## config.mk

```make
export PLATFORM = ihp-sg13g2
export DESIGN_NAME = bfly_pair_buf
export DESIGN_NICKNAME = d
export VERILOG_FILES = /design/src/rtl/bfly_pair_buf.sv
export SDC_FILE = /design/constraint.sdc
export NUM_CORES = 2
export LEC_CHECK = 0
export ABC_AREA = 1
export BUFFER_PORTS_ARGS = -buffer_cell sg13g2_buf_2
export CORE_ASPECT_RATIO = 0.75
export CORE_MARGIN = 20
export CORE_UTILIZATION = 50
export DETAILED_ROUTE_END_ITERATION = 6
export GPL_ROUTABILITY_DRIVEN = 0
export GPL_TIMING_DRIVEN = 1
export PLACE_DENSITY = 0.72
export SLEW_MARGIN = 10
export SYNTH_ARGS = -nofsm -noshare
export SYNTH_HDL_FRONTEND = slang
export SYNTH_SLANG_ARGS = --single-unit
```

## constraint.sdc

```tcl
create_clock -name clk -period 1.9 [get_ports clk]
set_input_delay 0.38 -clock clk [delete_from_list [all_inputs] [get_ports clk]]
set_output_delay 0.38 -clock clk [all_outputs]
set_load 0.03 [all_outputs]
```

## src/rtl/bfly_pair_buf.sv

```systemverilog
// Butterfly operand pairing buffer: the first DEPTH vectors of each 2*DEPTH
// block are stored. Each of the next DEPTH vectors is paired with the stored
// vector DEPTH positions earlier, and the pair is emitted as (x[k], x[k+DEPTH])
// for the add/sub stage.
//
// Ports
//   clk, rst_n            clock, async active-low reset
//   clr                   synchronous block restart (wins over din_valid)
//   din_valid             input vector valid
//   din_re/din_im         input vector, DATA_WIDTH signed lanes of WIDTH bits
//   dout_valid            one-cycle strobe per butterfly pair
//   dout_a_re/dout_a_im   upper operand x[k]
//   dout_b_re/dout_b_im   lower operand x[k+DEPTH]
//   pair_idx              k of the current pair
//   blk_last              marks the final pair of a block (k = DEPTH-1)
module bfly_pair_buf #(
  parameter int unsigned WIDTH      = 10,
  parameter int unsigned DATA_WIDTH = 16,
  parameter int unsigned DEPTH      = 4
) (
  input  logic                     clk,
  input  logic                     rst_n,
  input  logic                     clr,
  input  logic                     din_valid,
  input  logic signed [WIDTH-1:0]  din_re    [0:DATA_WIDTH-1],
  input  logic signed [WIDTH-1:0]  din_im    [0:DATA_WIDTH-1],
  output logic                     dout_valid,
  output logic signed [WIDTH-1:0]  dout_a_re [0:DATA_WIDTH-1],
  output logic signed [WIDTH-1:0]  dout_a_im [0:DATA_WIDTH-1],
  output logic signed [WIDTH-1:0]  dout_b_re [0:DATA_WIDTH-1],
  output logic signed [WIDTH-1:0]  dout_b_im [0:DATA_WIDTH-1],
  output logic [((DEPTH > 1) ? $clog2(DEPTH) : 1)-1:0] pair_idx,
  output logic                     blk_last
);

  localparam int unsigned IDX_W = (DEPTH > 1) ? $clog2(DEPTH) : 1;
  localparam int unsigned CNT_W = $clog2(2 * DEPTH);
  localparam logic [CNT_W-1:0] SLOT_MASK = CNT_W'(DEPTH - 1);
  localparam logic [IDX_W-1:0] LAST_IDX  = IDX_W'(DEPTH - 1);

  // Position within the current block; MSB set means pair phase.
  logic [CNT_W-1:0] cnt;

  logic             accept_c;
  logic             pair_c;
  logic [IDX_W-1:0] slot_c;

  // Half-block storage; contents are always written before being read.
  logic signed [WIDTH-1:0] mem_re [0:DEPTH-1][0:DATA_WIDTH-1];
  logic signed [WIDTH-1:0] mem_im [0:DEPTH-1][0:DATA_WIDTH-1];

  assign accept_c = din_valid & ~clr;
  assign pair_c   = cnt[CNT_W-1];
  // Low bits of cnt give the entry for both phases (DEPTH is a power of two).
  assign slot_c   = IDX_W'(cnt & SLOT_MASK);

  // Fill-phase write. The same entry is read in pair phase before the next
  // block's fill reaches it, so back-to-back blocks need no gap.
  always_ff @(posedge clk) begin
    if (accept_c && !pair_c) begin
      for (int unsigned l = 0; l < DATA_WIDTH; l++) begin
        mem_re[slot_c][l] <= din_re[l];
        mem_im[slot_c][l] <= din_im[l];
      end
    end
  end

  // Block counter.
  always_ff @(posedge clk or negedge rst_n) begin
    if (!rst_n) begin
      cnt <= '0;
    end else if (clr) begin
      cnt <= '0;
    end else if (din_valid) begin
      cnt <= cnt + CNT_W'(1);
    end
  end

  // Strobes: one cycle per pair-phase vector.
  always_ff @(posedge clk or negedge rst_n) begin
    if (!rst_n) begin
      dout_valid <= 1'b0;
      blk_last   <= 1'b0;
    end else begin
      dout_valid <= accept_c & pair_c;
      blk_last   <= accept_c & pair_c & (slot_c == LAST_IDX);
    end
  end

  // Pair registers; they hold their last value between strobes.
  always_ff @(posedge clk or negedge rst_n) begin
    if (!rst_n) begin
      pair_idx <= '0;
      for (int unsigned l = 0; l < DATA_WIDTH; l++) begin
        dout_a_re[l] <= '0;
        dout_a_im[l] <= '0;
        dout_b_re[l] <= '0;
        dout_b_im[l] <= '0;
      end
    end else if (accept_c && pair_c) begin
      pair_idx <= slot_c;
      for (int unsigned l = 0; l < DATA_WIDTH; l++) begin
        dout_a_re[l] <= mem_re[slot_c][l];
        dout_a_im[l] <= mem_im[slot_c][l];
        dout_b_re[l] <= din_re[l];
        dout_b_im[l] <= din_im[l];
      end
    end
  end

endmodule

```

==> impl_metrics.py <==
metrics = {
    "setup_path": {
        "path_buf_inv": 7,
        "crit_path_top_delay_cell": "buf_1",
        "path_class": "reg2reg",
        "cp.required_ns": 2.22,
        "worst_path_most_repeated_cell": "buf_8",
        "cp_cell_sequence": "nand3_1 > buf_8 > inv_4 > buf_8 > buf_16 > buf_1 > buf_8 > buf_1 > nand2_1 > nor2_1 > nor2_1",
        "crit_path_max_fanout": 8,
        "critical-path-max-stage-delay_ns": 0.30,
        "startpoint_type": "flip-flop",
        "critPathArrivalTime_ns": 2.01,
        "endpoint_kind": "flip-flop",
        "crit_family": "buffers and inverters",
    },
    "routing": {
        "wl_mm": 358,
        "postRouteAntennaNets": 0,
        "firstDrtPassIters": 5,
        "via_per_inst": 5.73,
        "drt_iter0_markers": 3448,
        "drcViolationCount": 0,
        "wl_per_cell_um": 29.2,
        "num_vias": 70400,
    },
    "sta": {
        "post-route-min-period_ns": 1.69,
        "worst_pin_slew_ns": 0.429,
        "skew_ns": 0.0155,
        "finalCritPeriodShare": 0.889,
        "drv_fanout": 1,
        "hold_viol_final": 0,
        "rsz0062_at_grt": "false",
        "setup_viol": 0,
        "final_max_slew_viol_count": 0,
        "fmax_ghz": 0.592,
        "setup_ws_ns": 0.210,
        "fin_setup_tns_ns": 0,
        "max-slew-margin-rel": 0.829,
    },
    "final_layout": {
        "final_net_count": 12600,
        "layout_common_cells": "nand2_1, dfrbpq_1, o21ai_1, tiehi, buf_2",
        "final_core_util": 0.600,
        "nFillCells": 16100,
        "drive_above_1_share": 0.160,
        "syn_to_final_growth_pct": 18.5,
        "mostFrequentLayoutCell": "nand2_1",
        "final_area_um2": 192000,
    },
    "floorplan": {
        "fp.dieW_um": 698,
        "initial_core_util": 0.507,
        "dieArea_um2": 373000,
        "rows": 129,
        "die_h_um": 534,
        "pin_count": 968,
        "core_um2": 321000,
        "taps": 0,
    },
    "place": {
        "place_area_um2": 177000,
        "place_ws_ns": -0.138,
        "port_buffers": 967,
        "place_hpwl_mm": 281,
    },
    "global_routing": {
        "grtUsageTotal": 0.119,
        "grt_max_degree": 17,
        "antenna_found_initial": 2,
        "overflow": 0,
        "grt_pass1_vias": 72400,
        "grt_pass1_wl_mm": 534,
    },
    "power": {
        "powerDensity_nw_per_um2": 637,
        "ir_drop_mv": 31.1,
        "p_leak_nw": 9360,
    },
    "logic_synthesis": {
        "ys_ff_latch": 1927,
        "yosys.area_share.simple": 0.222,
        "yosysWarnings": 1,
        "synth_top_area_frac": 0.581,
        "synth_cells": 9093,
        "synth_seq_area_share": 0.581,
        "synth-compound-area-share": 0.0897,
        "synth_area_leaders": "dfrbpq_1, nand2_1, o21ai_1",
        "synth_comb_area_leader": "simple AND/OR/NAND/NOR gates",
        "ys_types": 22,
        "yosysTopAreaCell": "dfrbpq_1",
        "synth.area.mux_share": 0,
        "netlist_area_um2": 162000,
        "avgSynthCellArea_um2": 17.9,
        "synth-xor-area-share": 0,
    },
    "clock_tree": {
        "postCtsSetupBuffers": 0,
        "numCtsBuffers": 322,
        "holdBufCountCts": 0,
        "clock_latency_ns": 0.45,
        "cts_tree": "built",
        "clkTransAtPathRegs_ns": 0.02,
        "cts-resized-gates": 0,
        "clock-sinks": 1927,
        "root_buffer": "buf_16",
        "clockBufferDepth": 4,
        "cts_max_level": 6,
    },
    "outcome": {
        "violations": "fanout limit",
        "outcome": "complete, but fails checks",
    },
    "flow_run": {
        "max_cap_violations": 0,
    },
    "worst_hold_path": {
        "hold_path_class": "in2reg",
    },
}
==> per-layer routing <==
metal   routed length (um)  up-vias  track usage
Metal4                8620       10      0.00161
Metal1                   -    36200            -
Metal5                  61        -            0
Metal2              181000    32900        0.273
Metal3              169000     1321        0.207
==> cell usage after synthesis (all sizes together) <==
master,instances
nand2b,45
nand2,2379
dfrbpq,1927
nand3,949
o21ai,1606
tiehi,1
nor2b,189
nor3,58
inv,382
nor2,878
buf,679
==> sequential cells by signal, summed over array words and instances (netlist names), 2 cells and up <==
register / flops
mem_im: 640
mem_re: 640
dout_a_im: 160
dout_a_re: 160
dout_b_im: 160
dout_b_re: 160
cnt: 3
pair_idx: 2
==> worst reg2reg max path: cells and delay by family (launching register included) <==
| kind | cells | stage delay, ns |
|---|---|---|
| buffers and inverters | 7 | 0.99 |
| flip-flops | 1 | 0.21 |
| AND/OR/NAND/NOR | 4 | 0.38 |
==> power breakdown <==
group | internal (mW) | switching, mW
Combinational | 5.08 | 8.69
Sequential | 66.8 | 3.38
Clock | 25.8 | 12.7
==> cells by family after synthesis <==
kind of cell    count (synthesis)
compound gates               1606
buf+inv                      1061
flops                        1927
other cells                     1
simple gates                 4498
==> layout make-up <==
class | instances | area, um2 | area share
Inverter | 382 | 2120 | 0.0110
Multi-Input combinational cell | 6104 | 50600 | 0.263
Tie cell | 1280 | 9290 | 0.0483
Timing Repair Buffer | 2252 | 20800 | 0.108
Clock inverter | 1 | 5.44 | 0.0000283
Clock buffer | 337 | 15300 | 0.0794
Sequential cell | 1927 | 94400 | 0.490
Antenna cell | 2 | 10.9 | 0.0000566
==> metrics by stage <==
step	total power [mW]	std cells	hold slack, ns
5_1_grt	126	12300	0.0379
2_1_floorplan	78.7	10400	0.264
3_5_place_dp	84.1	11900	0.280
6_report	123	12300	0.194
4_1_cts	123	12300	0.0160
3_3_place_gp	83.4	11900	0.275
==> path summary, 6_finish.rpt <==
| path | startpoint | endpoint | cells past startpoint | slack, ns |
|---|---|---|---|---|
| min | clr | cnt[2]$_DFFE_PN0P_ | 4 | 0.19 |
| max reg2reg | cnt[2]$_DFFE_PN0P_ | dout_a_re[3]$_DFFE_PN0P_ | 11 | 0.21 |
| max in group asynchronous | rst_n | dout_a_im[146]$_DFFE_PN0P_ | 7 | 0.69 |
| min in group asynchronous | rst_n | dout_a_im[15]$_DFFE_PN0P_ | 2 | 0.61 |
| max | cnt[2]$_DFFE_PN0P_ | dout_a_re[3]$_DFFE_PN0P_ | 11 | 0.21 |
| min reg2reg | dout_b_im[81]$_DFFE_PN0P_ | dout_b_im[81]$_DFFE_PN0P_ | 2 | 0.28 |
(Power assumes the default switching activity.)
